--- src/rtl/hazard_ctrl_pkg.sv ---
// Shared types and constants for the ID-stage hazard interlock.
// Holds the state encoding, register-address type, and default pipeline sizing.
package hazard_ctrl_pkg;

  localparam logic RstEnable = 1'b1;
  localparam logic WrtEnable = 1'b1;

  localparam int unsigned RegAddrW = 5;
  typedef logic [RegAddrW-1:0] reg_addr_t;

  localparam int unsigned HzPipeDepth   = 3;
  localparam int unsigned HzFlushCycles = 2;

  typedef enum logic [1:0] {
    HzRun   = 2'd0,
    HzStall = 2'd1,
    HzFlush = 2'd2
  } hz_state_e;

  // x0 is hardwired to zero, so it can never be a pending producer.
  function automatic logic src_hazard(logic used, reg_addr_t addr, logic blocked);
    return used && (addr != '0) && blocked;
  endfunction

endpackage

--- src/rtl/hazard_scoreboard.sv ---
// Per-register countdown scoreboard: loaded on issue, counts down to readable.
// With HAZARD_FWD_EN a late bit marks load producers so only load-use blocks.
module hazard_scoreboard
  import hazard_ctrl_pkg::*;
#(
  parameter int unsigned NUM_REGS   = 32,
  parameter int unsigned PIPE_DEPTH = HzPipeDepth
) (
  input  logic                clk_i_Hazard,
  input  logic                rst_i_Hazard,
  input  logic                load_en_i,
  input  reg_addr_t           load_addr_i,
`ifdef HAZARD_FWD_EN
  input  logic                load_late_i,
`endif
  input  reg_addr_t           rs1_i,
  input  reg_addr_t           rs2_i,
  output logic                rs1_block_o,
  output logic                rs2_block_o,
  output logic [NUM_REGS-1:0] busy_o
);

  localparam int unsigned CntW = $clog2(PIPE_DEPTH + 1);

  logic [CntW-1:0] cnt_q [NUM_REGS];
  logic [CntW-1:0] cnt_d [NUM_REGS];

  // A fresh load overrides the decrement of the same entry.
  always_comb begin
    for (int r = 0; r < NUM_REGS; r++) begin
      cnt_d[r] = cnt_q[r];
      if (cnt_q[r] != '0) cnt_d[r] = cnt_q[r] - CntW'(1);
      if (load_en_i && (r != 0) && (load_addr_i == RegAddrW'(r))) cnt_d[r] = CntW'(PIPE_DEPTH);
    end
  end

  always_ff @(posedge clk_i_Hazard) begin
    if (rst_i_Hazard == RstEnable) begin
      for (int r = 0; r < NUM_REGS; r++) cnt_q[r] <= '0;
    end else begin
      for (int r = 0; r < NUM_REGS; r++) cnt_q[r] <= cnt_d[r];
    end
  end

  always_comb begin
    for (int r = 0; r < NUM_REGS; r++) busy_o[r] = (cnt_q[r] != '0);
  end

`ifdef HAZARD_FWD_EN
  logic [NUM_REGS-1:0] late_q;

  always_ff @(posedge clk_i_Hazard) begin
    if (rst_i_Hazard == RstEnable) begin
      late_q <= '0;
    end else if (load_en_i && (load_addr_i != '0)) begin
      late_q[load_addr_i] <= load_late_i;
    end
  end

  // Forwarding covers everything except the cycle right after a load issues.
  assign rs1_block_o = (cnt_q[rs1_i] == CntW'(PIPE_DEPTH)) && late_q[rs1_i];
  assign rs2_block_o = (cnt_q[rs2_i] == CntW'(PIPE_DEPTH)) && late_q[rs2_i];
`else
  assign rs1_block_o = (cnt_q[rs1_i] != '0);
  assign rs2_block_o = (cnt_q[rs2_i] != '0);
`endif

endmodule

--- src/rtl/hazard_ctrl.sv ---
// Pipeline interlock and flush sequencer beside ID; drives stall/bubble/flush.
// Build option: HAZARD_FWD_EN reduces the interlock to a one-cycle load-use bubble.
module hazard_ctrl
  import hazard_ctrl_pkg::*;
#(
  parameter int unsigned NUM_REGS     = 32,
  parameter int unsigned PIPE_DEPTH   = HzPipeDepth,
  parameter int unsigned FLUSH_CYCLES = HzFlushCycles
) (
  input  logic                clk_i_Hazard,
  input  logic                rst_i_Hazard,
  input  logic                id_valid_i,
  input  reg_addr_t           id_rs1_i,
  input  reg_addr_t           id_rs2_i,
  input  logic                id_rs1_used_i,
  input  logic                id_rs2_used_i,
  input  reg_addr_t           id_rd_i,
  input  logic                id_regWrite_i,
  input  logic                id_memRead_i,
  input  logic                redirect_i,
  output logic                stall_o,
  output logic                bubble_o,
  output logic                flush_o,
  output logic                issue_o,
  output logic [NUM_REGS-1:0] busy_o
);

  localparam int unsigned FlushW = $clog2(FLUSH_CYCLES + 1);

  hz_state_e           state_q, state_d;
  logic [FlushW-1:0]   fcnt_q, fcnt_d;
  logic                rs1_block, rs2_block, hazard, in_reset, load_en;
  logic [NUM_REGS-1:0] busy_raw;

  assign in_reset = (rst_i_Hazard == RstEnable);
  assign load_en  = issue_o && (id_regWrite_i == WrtEnable) && (id_rd_i != '0);

  hazard_scoreboard #(
    .NUM_REGS   (NUM_REGS),
    .PIPE_DEPTH (PIPE_DEPTH)
  ) u_scoreboard (
    .clk_i_Hazard (clk_i_Hazard),
    .rst_i_Hazard (rst_i_Hazard),
    .load_en_i    (load_en),
    .load_addr_i  (id_rd_i),
`ifdef HAZARD_FWD_EN
    .load_late_i  (id_memRead_i),
`endif
    .rs1_i        (id_rs1_i),
    .rs2_i        (id_rs2_i),
    .rs1_block_o  (rs1_block),
    .rs2_block_o  (rs2_block),
    .busy_o       (busy_raw)
  );

`ifndef HAZARD_FWD_EN
  logic unused_mem_read;
  assign unused_mem_read = id_memRead_i;
`endif

  assign hazard = id_valid_i && (src_hazard(id_rs1_used_i, id_rs1_i, rs1_block) ||
                                 src_hazard(id_rs2_used_i, id_rs2_i, rs2_block));

  always_comb begin
    state_d = state_q;
    fcnt_d  = fcnt_q;
    if (redirect_i) begin
      state_d = HzFlush;
      fcnt_d  = FlushW'(FLUSH_CYCLES);
    end else begin
      case (state_q)
        HzRun:   if (hazard) state_d = HzStall;
        HzStall: if (!hazard) state_d = HzRun;
        HzFlush: begin
          if (fcnt_q <= FlushW'(1)) begin
            state_d = HzRun;
            fcnt_d  = '0;
          end else begin
            fcnt_d = fcnt_q - FlushW'(1);
          end
        end
        default: state_d = HzRun;
      endcase
    end
  end

  always_ff @(posedge clk_i_Hazard) begin
    if (in_reset) begin
      state_q <= HzRun;
      fcnt_q  <= '0;
    end else begin
      state_q <= state_d;
      fcnt_q  <= fcnt_d;
    end
  end

  // Priority: reset, then redirect/flush, then operand hazard.
  always_comb begin
    stall_o  = 1'b0;
    bubble_o = !id_valid_i;
    flush_o  = 1'b0;
    issue_o  = id_valid_i;
    if (in_reset) begin
      bubble_o = 1'b1;
      flush_o  = 1'b1;
      issue_o  = 1'b0;
    end else if (redirect_i || (state_q == HzFlush)) begin
      bubble_o = 1'b1;
      flush_o  = 1'b1;
      issue_o  = 1'b0;
    end else if (hazard) begin
      stall_o  = 1'b1;
      bubble_o = 1'b1;
      issue_o  = 1'b0;
    end
  end

  assign busy_o = in_reset ? '0 : busy_raw;

endmodule

--- config.mk ---
export PLATFORM = asap7
export DESIGN_NAME = hazard_ctrl
export DESIGN_NICKNAME = d
export VERILOG_FILES = /design/src/rtl/hazard_ctrl_pkg.sv /design/src/rtl/hazard_scoreboard.sv /design/src/rtl/hazard_ctrl.sv
export SDC_FILE = /design/constraint.sdc
export NUM_CORES = 1
export LEC_CHECK = 0
export CAP_MARGIN = 20
export CORE_AREA = 1 1 12.8 15.3
export CORNER = TC
export CTS_CLUSTER_SIZE = 10
export DETAILED_ROUTE_END_ITERATION = 8
export DIE_AREA = 0 0 13.8 16.3
export DONT_BUFFER_PORTS = 1
export PLACE_DENSITY = 0.56
export SYNTH_ARGS = -nofsm -noshare
export SYNTH_HDL_FRONTEND = slang
export SYNTH_SLANG_ARGS = --single-unit
--- constraint.sdc ---
# times in ps, capacitances in fF
create_clock -name clk_i_Hazard -period 870 [get_ports clk_i_Hazard]
set_input_delay 261 -clock clk_i_Hazard [delete_from_list [all_inputs] [get_ports clk_i_Hazard]]
set_output_delay 261 -clock clk_i_Hazard [all_outputs]
set_load 1 [all_outputs]
Word-level counts from Yosys, hierarchy flattened:

Memories as Yosys holds them, arrays and structs flattened.
Index checks and enable logic that the tools add are counted.

* memories: 1
* logic and storage cells: 311
* flip-flop bits (word level): 4
* output and inout port bits: 36
* memory bits (writable): 64
* input bits: 23

* reduce and logical (&&, ||, !) cells: 83
* multiplexer cells: 118
* add/subtract/negate cells: 33
* equal/unequal tests: 39
* $lt $le $gt $ge: 1
* bitwise operators: 32

Memory list
* u_scoreboard.cnt_q: depth 32, width 2, read ports 34, clocked after memory_dff 0, wr ports 32, RTL line hazard_scoreboard.sv:25 `logic [CntW-1:0] cnt_q [NUM_REGS];`

Operators by type and width (count)
* 2-bit two-way mux: 102
* 5-bit equality test, second input constant: 16
* 2-bit nonzero test: 35
* 2-bit by 1-bit subtractor with 2-bit output, second input constant: 33
* 5-bit by 4-bit equality test with 1-bit output, second input constant: 8
* 1-bit logical AND: 38
* 32-bit two-way mux: 1
* 1-bit OR: 32
* 5-bit by 3-bit equality test with 1-bit output, second input constant: 4
* 5-bit nonzero test: 3
* 1-bit two-way mux: 14
* 5-bit by 2-bit equality test with 1-bit output, second input constant: 2
* 3-bit != test, second input constant: 3
* 2-bit != test, second input constant: 3
* 2-bit one-hot mux with 3 select lines: 1
* 3-bit AND reduction: 2
* 5-bit by 1-bit equality test with 1-bit output, second input constant: 1
* 2-bit by 1-bit equality test with 1-bit output, second input constant: 1
* 2-bit equality test, second input constant: 1
* 2-bit by 1-bit less-or-equal comparator with 1-bit output, second input constant: 1
* 2-bit zero test: 1
* 1-bit logical OR: 2
* 2-bit OR reduction: 1
* 1-bit zero test: 1

Depth between registers and ports, before layout:

Gate-level depths: netlist of the first run.

* depth after elaboration: 13
* depth in mapped cells: 10
* mapped depth without buffers: 7

Cells and area by module:

A second synthesis of the first run with hierarchy kept.

* cells, all modules: 498
* area, all modules: 60.040 um^2

By module, submodules not included
* hazard_scoreboard: area each 53.319 um^2, sequential area each 18.662 um^2, cells each 433, instances 1
* hazard_ctrl: area each 6.721 um^2, sequential area each 1.166 um^2, cells each 65, instances 1

Worst setup path before layout of the first run:

No wires, ideal clock.

* path kind: input port to output port
* start point: input id_rs2_i[1]
* end point: output bubble_o
* stages on the path: 8
* required time: 609.0 ps
* path buffers: 2
* arrival time: 484.8 ps
* slack: 124.2 ps
* cell sequence: BUFx12f > BUFx12f > OA211x2 > OR3x1 > OA211x2 > AOI211x1 > AND3x1 > INVx1

* longest elaborated chain between the ends: 8
* elaborated cells between the ends (all ways): 10
* those cells by class: mux (3); reduce/logical (6); memory (1)

RTL lines
* start: declaration: RTL line hazard_ctrl.sv:14 `input reg_addr_t id_rs2_i,`
* memory 32 x 2 bit or 5-bit nonzero test (tied branches)
* 2-bit nonzero test or 1-bit logical AND (tied branches): RTL line hazard_scoreboard.sv:65, hazard_ctrl_pkg.sv:22
* 1-bit logical AND (*): RTL line hazard_ctrl_pkg.sv:22 `return used && (addr != '0) && blocked;`
* 1-bit logical OR (*): RTL line hazard_ctrl.sv:61 `assign hazard = id_valid_i && (src_hazard(id_rs1_used_i, id_rs1_i, rs1_block) ||`
* 1-bit logical AND (*): RTL line hazard_ctrl.sv:61
* 1-bit two-way mux (*): RTL line hazard_ctrl.sv:111 `end else if (hazard) begin`
* 1-bit two-way mux (*): RTL line hazard_ctrl.sv:107 `end else if (redirect_i || (state_q == HzFlush)) begin`
* 1-bit two-way mux (*): RTL line hazard_ctrl.sv:103 `if (in_reset) begin`
* end: declaration: RTL line hazard_ctrl.sv:22 `output logic bubble_o,`

Mark *: on every way between the ends. The rest lies on a longest branch, timed or not.

Worst setup path in the final report of the first run:

* start point: input id_rs1_i[0]
* end point: output bubble_o

* longest elaborated chain between the ends: 8
* elaborated cells between the ends (all ways): 10
* those cells by class: mux (3); reduce/logical (6); memory (1)

RTL lines
* start: declaration: RTL line hazard_ctrl.sv:13 `input reg_addr_t id_rs1_i,`
* memory 32 x 2 bit or 5-bit nonzero test (tied branches)
* 2-bit nonzero test or 1-bit logical AND (tied branches): RTL line hazard_scoreboard.sv:64, hazard_ctrl_pkg.sv:22
* 1-bit logical AND (*): RTL line hazard_ctrl_pkg.sv:22
* 1-bit logical OR (*): RTL line hazard_ctrl.sv:61
* 1-bit logical AND (*): RTL line hazard_ctrl.sv:61
* 1-bit two-way mux (*): RTL line hazard_ctrl.sv:111
* 1-bit two-way mux (*): RTL line hazard_ctrl.sv:107
* 1-bit two-way mux (*): RTL line hazard_ctrl.sv:103

Marked as above.

==> results of run 1 <==
[registers in the layout (all words and copies together), names as in the netlist]
register	flops
fcnt_q	2
state_q	2
u_scoreboard.cnt_q	64
[metal layers]
layer	vias up	share of wire, %	global-route usage, %
M5	2	6.9	3.84
M2	2245	33	13.2
M1	1613	-	-
M6	0	0	0
M3	215	51	16.1
M7	-	0	0
M4	64	9.4	3.19
[how the worst max path moves through the flow]
stage / end / cells after the start
floorplan: bubble_o / 8
global placement: bubble_o / 7
detailed placement: bubble_o / 7
CTS: bubble_o / 7
global route: bubble_o / 7
finish: bubble_o / 7
[power by group]
part	leakage, nW	total (mW)	internal (mW)	switching, mW
clock network	2.00	0.0640	0.0329	0.0311
registers	14.9	0.0927	0.0924	0.000265
logic	34.0	0.0160	0.00659	0.00935
total	50.8	0.173	0.132	0.0408
[layout by cell type (no fill, tap or decap), types with 2 or more instances in the layout]
master	n
OAI22x1	4
AO211x2	2
NOR2x1	24
AND4x2	5
AND4x1	4
AND2x2	26
NAND2x1	16
OR2x2	5
OA21x2	12
AO31x2	2
BUFx2	3
AOI21x1	10
DFFHQNx1	68
OAI21x1	13
AND5x2	2
AOI211x1	7
INVx1	68
OR4x1	5
OR3x1	29
OA211x2	17
BUFx3	2
AO32x1	10
NAND3x1	8
AO22x2	6
AO32x2	8
OR5x1	3
INVx2	2
BUFx4	9
AND3x1	41
AO21x1	21
BUFx4f	3
AO33x2	8
[critical path, stage by stage]
cell and delay [ps]:
INVx1 38, OA211x2 60, OR4x1 37, AND4x1 24, AOI211x1 55, AND3x1 44
INVx1 14
[cell type report]
type / count / share of cell area, %
Clock buffer: 16 / 2.84
Inverter: 70 / 5.19
Multi-Input combinational cell: 295 / 53.3
Sequential cell: 68 / 33.3
Tap cell: 104 / 5.09
Timing Repair Buffer: 2 / 0.294
[kinds of logic after synthesis]
family / after synthesis / share of synthesized area, %
flip-flops: 68 / 34.7
AO/OA/AOI/OAI: 124 / 26.9
AND/OR/NAND/NOR: 171 / 28.7
buffers and inverters: 93 / 9.74
==> impl_summary.md, run 1 <==
Clock tree
In this run the post-CTS setup repair buffer count came out at 0. The TritonCTS sink count is 68. Post-CTS repair changed the size of 0 cells. The later pin in the worst-skew pair is clocked with a latency of 64 ps. The worst-case clock buffer depth is 2. The total CTS buffers is 9. The root buffer cell is BUFx4. The H-tree depth reported by CTS is 3.

The clock tree from TritonCTS is done. Buffers inserted to repair hold after CTS numbered 0. The clock-pin slew reported for the worst setup and hold paths after clock tree synthesis is roughly 21 ps.

Route
The amount of wire on M3 after detailed routing is about 690 um. The number of DRC violations after detailed routing is 0. The final layout contains routed wiring with a total length of 1.36 mm. Dividing the detail-routed wire length by the instance count gives about 2.4 um. The routed via count divided by cell count is around 7.5.

Across all layers, the routed design uses between 4000 and 5000 vias. The wire length the detailed router placed on M2 is between 400 and 500 um. The detail route stage leaves a number of antenna-violating nets equal to 0.

The first routing iteration left 110 violations. Detailed routing placed a total of about 130 um of wire on M4. The number of iterations in the first detailed-routing pass is 4.

Power
VDD sags by at most approximately 770 uV. The overall power of the completed layout is ~170 uW. For this design the static power due to leakage is 50.8 nW. Dividing total power by cell area gives a power density of 2900 mW/mm2.

Synth
Sorting the synthesized cells by how often they occur yields 68 x DFFHQNx1, 68 x INVx1, 41 x AND3x1, 29 x OR3x1, 26 x AND2x2. The sequential cell area fraction in the yosys report is a little over a third. The per-instance average area after synthesis is approximately 0.13 um2. The synthesized net count is 479. In this run, distinct cell masters in the synthesized netlist total 39. After synthesis the netlist holds a flip-flop and latch count of 68. Of the post-synthesis cell area, the dominant cell type holds between 30% and 40%. Of all flip-flops after synthesis, the portion carrying an async set or reset was 0%.

The largest area contributor in the netlist is DFFHQNx1. The number of cells produced by synthesis is roughly 460. For this run, the number of Yosys warnings is 1.

For this run, the leading register cell type out of synthesis is DFFHQNx1. The post-synthesis cell area is approximately 57 um2. Yosys attributes the largest share of cell area to DFFHQNx1 35%, AND3x1 6.3%, INVx1 5.2%, OR3x1 4.4%, AND2x2 4.0%.

Placed design
In this run the cell area measured after placement is between 50 and 60 um2. The wire-length estimate of the detail-placed layout is between 1 and 1.5 mm. The placed cell count is between 500 and 600. Before CTS, the worst setup slack after placement is approximately 73 ps. Input and output buffers added on the ports amount to 0. The weighted congestion at the end of routability-driven global placement is between 0.5 and 0.6.

Layout
The multi-input gate area in the final layout is roughly 32 um2. The finished layout holds between 500 and 600 standard cells, fillers aside. The final standard cell utilization of the core is a little over a third. At the end of the flow, the number of nets in the layout was 469. The total area of sequential cells is just under 20 um2. The filler cells instantiated in the layout total 821. The antenna diode count is 0. The post-route cell area is a little under 60 um2. In the final layout, the share of cells above drive strength 1 is between 20% and 30%. The area growth from synthesis to layout is 4.23%.

STA
Across the routed clock network, the largest skew measured is just over 4 ps. The max-slew headroom at the worst pin is about two thirds. The number of max-slew violations in the final report came to 0. Once routing completed, OpenROAD measured the worst setup slack at a little over 70 ps. The count of endpoints failing hold in the final timing report is 0. Derived from the worst setup path, the maximum achievable clock frequency is between 1000 and 1500 MHz. Setup violations remaining at the end of the flow were counted as 0.

The worst hold-check slack is 55.1 ps. For the pin with the worst max-slew slack, the measured transition is around 110 ps. The final critical-path share of the clock period is between 90% and 100%. Adding up every negative setup slack in the final design gives 0 ps.

The clock period minus final worst setup slack is ~800 ps. Setup repair after global routing left no endpoint under its margin.

Min path
The end point of the worst hold path is u_scoreboard.cnt_q[30][1]. The class of the tightest hold or removal check is flop to flop. Along the worst hold path, the cell count comes to 1. The worst hold path begins at u_scoreboard.cnt_q[30][0].

Floorplanning
The die is about 16 um tall. The width of the die is between 10 and 15 um. The die covers between 200 and 250 um2. The core area is between 150 and 200 um2.

The starting density of the core is between 30% and 40%. The number of placement rows is between 50 and 60. During I/O placement, the number of pins put on the boundary was 59.

Setup path
Setup slack on the worst reg-to-reg path comes out at approximately 500 ps. STA puts the critical path data required time at 609 ps. The worst reg2reg path depth is 7. By startpoint and endpoint, the worst setup path is classified as primary input to primary output. The arrival time reported for the critical path endpoint is 538 ps. The launch point of the critical path is id_rs1_i[0]. The capturing element type of the critical path is a primary output. The reg-to-reg endpoint is u_scoreboard.cnt_q[17][1].

The reg-to-reg critical path startpoint is u_scoreboard.cnt_q[23][0]. STA classifies the critical path startpoint as a primary input. The largest fanout on the critical path is 13.

Global routing
The via count of the first global-routing pass is roughly 3900. The global-route wire length before repair is roughly 2.0 mm. In the global route stage, overall resource usage came out at approximately 7.4%. The final global-route overflow total is 0. The pin count of the biggest net entering global routing is 50.

Status
The flow ran to the end, and the final reports show no timing, DRC or antenna violations.

Run
Across the run, the number of max-cap violations was 0.
No activity file was read; power rests on OpenSTA's default activity.
==> run 2: changes to the inputs <==
- clock period: 870 -> 920 ps (I/O delays scaled with it)
==> run 2 against run 1 <==
Against the previous run: first-iteration DRC count up 9.1%; critical endpoint unchanged; register-to-register slack better by 49 ps; final cell count unchanged; sequential power down 5.6%; via count up 2.7%.
==> impl_summary.md, run 2 (synthesis gave the netlist of run 1 again) <==
Status
The run finished with clean final reports.

Min path
For hold timing, the worst endpoint is u_scoreboard.cnt_q[30][1]. Along the worst hold path, the cell count comes to 1. The startpoint identified for the worst hold timing path is u_scoreboard.cnt_q[30][0].

The class of the tightest hold or removal check is flop to flop.

Power
IR analysis of the VDD net gives a maximum drop of around 820 uV. The total power divided by cell area is a little under 3000 mW/mm2. The cell leakage power is just over 50 nW.

STA
The worst pin sits at a relative slew slack of a little over a quarter. The fmax is around 1200 MHz. Setup violations remaining at the end of the flow were counted as 0.

Setup repair after global routing left no endpoint under its margin. The count of endpoints failing hold in the final timing report was 0. For the pin with the worst max-slew slack, the measured transition is about 230 ps. The maximum clock skew at final layout is roughly 4.4 ps.

Adding up every negative setup slack in the final design gives 0 ps. For the finished layout, the period the worst path requires is 832 ps. The number of max-slew violations in the final report is 0. The final critical-path share of the clock period is 90.4%.

Global routing
Global routing used 7.31% of the available tracks. The final global-route overflow total is 0. The via count of the first global-routing pass is 3908.

The pin count of the biggest net entering global routing is 50. The first global-routing pass estimated 2.01 mm of wire.

Layout
The number of flip-flops under the largest register name is between 60 and 70. In the layout the commonest cells are 68 x INVx1, 68 x DFFHQNx1, 41 x AND3x1. The total area of sequential cells is 19.8 um2. Cells with a size suffix above 1 make up roughly a quarter of the layout. The net count of the finished layout is between 400 and 500. The multi-input gate area in the final layout is 31.8 um2. The largest registers in the layout are u_scoreboard.cnt_q (64), fcnt_q (2), state_q (2). The number of fill cells in the layout is 811. The repair_antennas step left the layout with diodes totalling 0.

The largest register by flop count is u_scoreboard.cnt_q. Compared with the post-synthesis result, the final layout area differs by 4.77%. After the flow finishes, the layout carries non-filler instances totaling 555.

Setup path
The critical path data required time is approximately 640 ps. The critical path startpoint category is a primary input. The reg-to-reg critical path startpoint is u_scoreboard.cnt_q[23][0]. The internal reg-to-reg setup slack is 554 ps. The endpoint identified for the worst register-to-register timing path is u_scoreboard.cnt_q[17][1]. The worst setup path is of the primary input to primary output kind. The arrival time reported for the critical path endpoint is ~560 ps. The worst reg2reg path depth is 7. The worst setup path is captured at a primary output.

Along the worst path, the maximum fanout reaches 13.

Floorplanning
The number of I/O pins is 59. The region available for standard cell placement spans between 150 and 200 um2. In this run the vertical extent of the chip is 16.3 um. The overall die area is roughly 220 um2. The floorplan has 52 rows. The starting density of the core is about a third. The floorplan step set the die width to roughly 14 um.

Clock tree
In this run, post-CTS hold repair placed 0 buffers. The clock-pin slew reported for the worst setup and hold paths after clock tree synthesis is about 24 ps. The H-tree generated during clock tree synthesis spans 3 levels.

TritonCTS built the clock tree. In this run the post-CTS setup repair buffer count came out at 0. The TritonCTS sink count is just under 70. The worst-case clock buffer depth is 2.

Counting the buffers created by CTS gives 9. The root buffer cell is BUFx4. The clock insertion delay at the later pin of the skew report is 64 ps. Gates resized during post-CTS repair numbered 0.

Route
The first routing iteration left between 100 and 150 violations. The count of antenna-violating nets left after detailed routing is 0. For this run, the detailed router's first-pass iteration total came to 4. After detailed routing, the number of remaining DRC violations is 0. The detailed router placed ~4300 vias in this run.

The total routed wirelength is approximately 1.4 mm. The average detailed-routed wire length per instance is 2.47 um. In the routed layout, each cell is associated on average with a via count of about 7.7.

Placed design
The half-perimeter wire length after placement is about 1.0 mm. The congestion estimate from routability-driven global placement came to around 0.57. The count of buffers from port buffering is 0. The placed cell count is 539.

Run
The max-cap violation count is 0.
run 2: changes by cell type in the layout (fill, tap and decap cells not counted), sizes merged:
cell	previous run	this run
INV	70	74
BUF	18	14
run 2: report_power, final:
group | switching, mW | total [mW] | internal, mW
sequential | 0.000254 | 0.0875 | 0.0872
combinational | 0.00894 | 0.0152 | 0.00623
clock | 0.0338 | 0.0706 | 0.0368
run 2: worst max path at each step:
stage	start	to	slack, ps	cells after the start
floorplan	id_rs2_i[1]	bubble_o	144	8
global placement	id_rs1_i[0]	bubble_o	93	7
detailed placement	id_rs1_i[0]	bubble_o	93	7
CTS	id_rs1_i[0]	bubble_o	93	7
global route	id_rs1_i[0]	bubble_o	83	7
finish	id_rs1_i[0]	bubble_o	88	7
run 2: routing by layer:
metal  global-route usage (%)  up-vias  routed length, um
M6                          0        0                  0
M1                          -     1613                  -
M2                       13.0     2368                469
M4                       3.02       62                107
M7                          0        -                  0
M3                       16.0      209                704
M5                       3.62        0                 89
run 2: worst max-delay path: stages:
cell	delay (ps)
INVx1	38
OA211x2	60
OR4x1	38
AND4x1	24
AOI211x1	56
AND3x1	44
INVx1	14
run 2: final cells by class:
| type | instances | area share (%) |
|---|---|---|
| Tap cell | 104 | 5.06 |
| Inverter | 70 | 5.16 |
| Sequential cell | 68 | 33.1 |
| Multi-Input combinational cell | 295 | 53.0 |
| Clock inverter | 4 | 0.536 |
| Timing Repair Buffer | 2 | 0.292 |
| Clock buffer | 12 | 2.80 |
run 2: through the flow:
| stage | total power [mW] | hold slack, ps | setup WS [ps] | cell area [um2] | util (%) |
|---|---|---|---|---|---|
| 6_report | 0.173 | 56.9 | 88.4 | 59.9 | 36.2 |
| 5_1_grt | 0.178 | 58.1 | 82.7 | 59.9 | 36.2 |
| 4_1_cts | 0.174 | 56.4 | 92.7 | 59.9 | 36.2 |
| 3_5_place_dp | 0.106 | 56.4 | 92.8 | 57.9 | 35.0 |
| 3_3_place_gp | 0.106 | 54.5 | 93.1 | 57.9 | 35.0 |
| 2_1_floorplan | 0.108 | 53.3 | 144 | 57.2 | - |
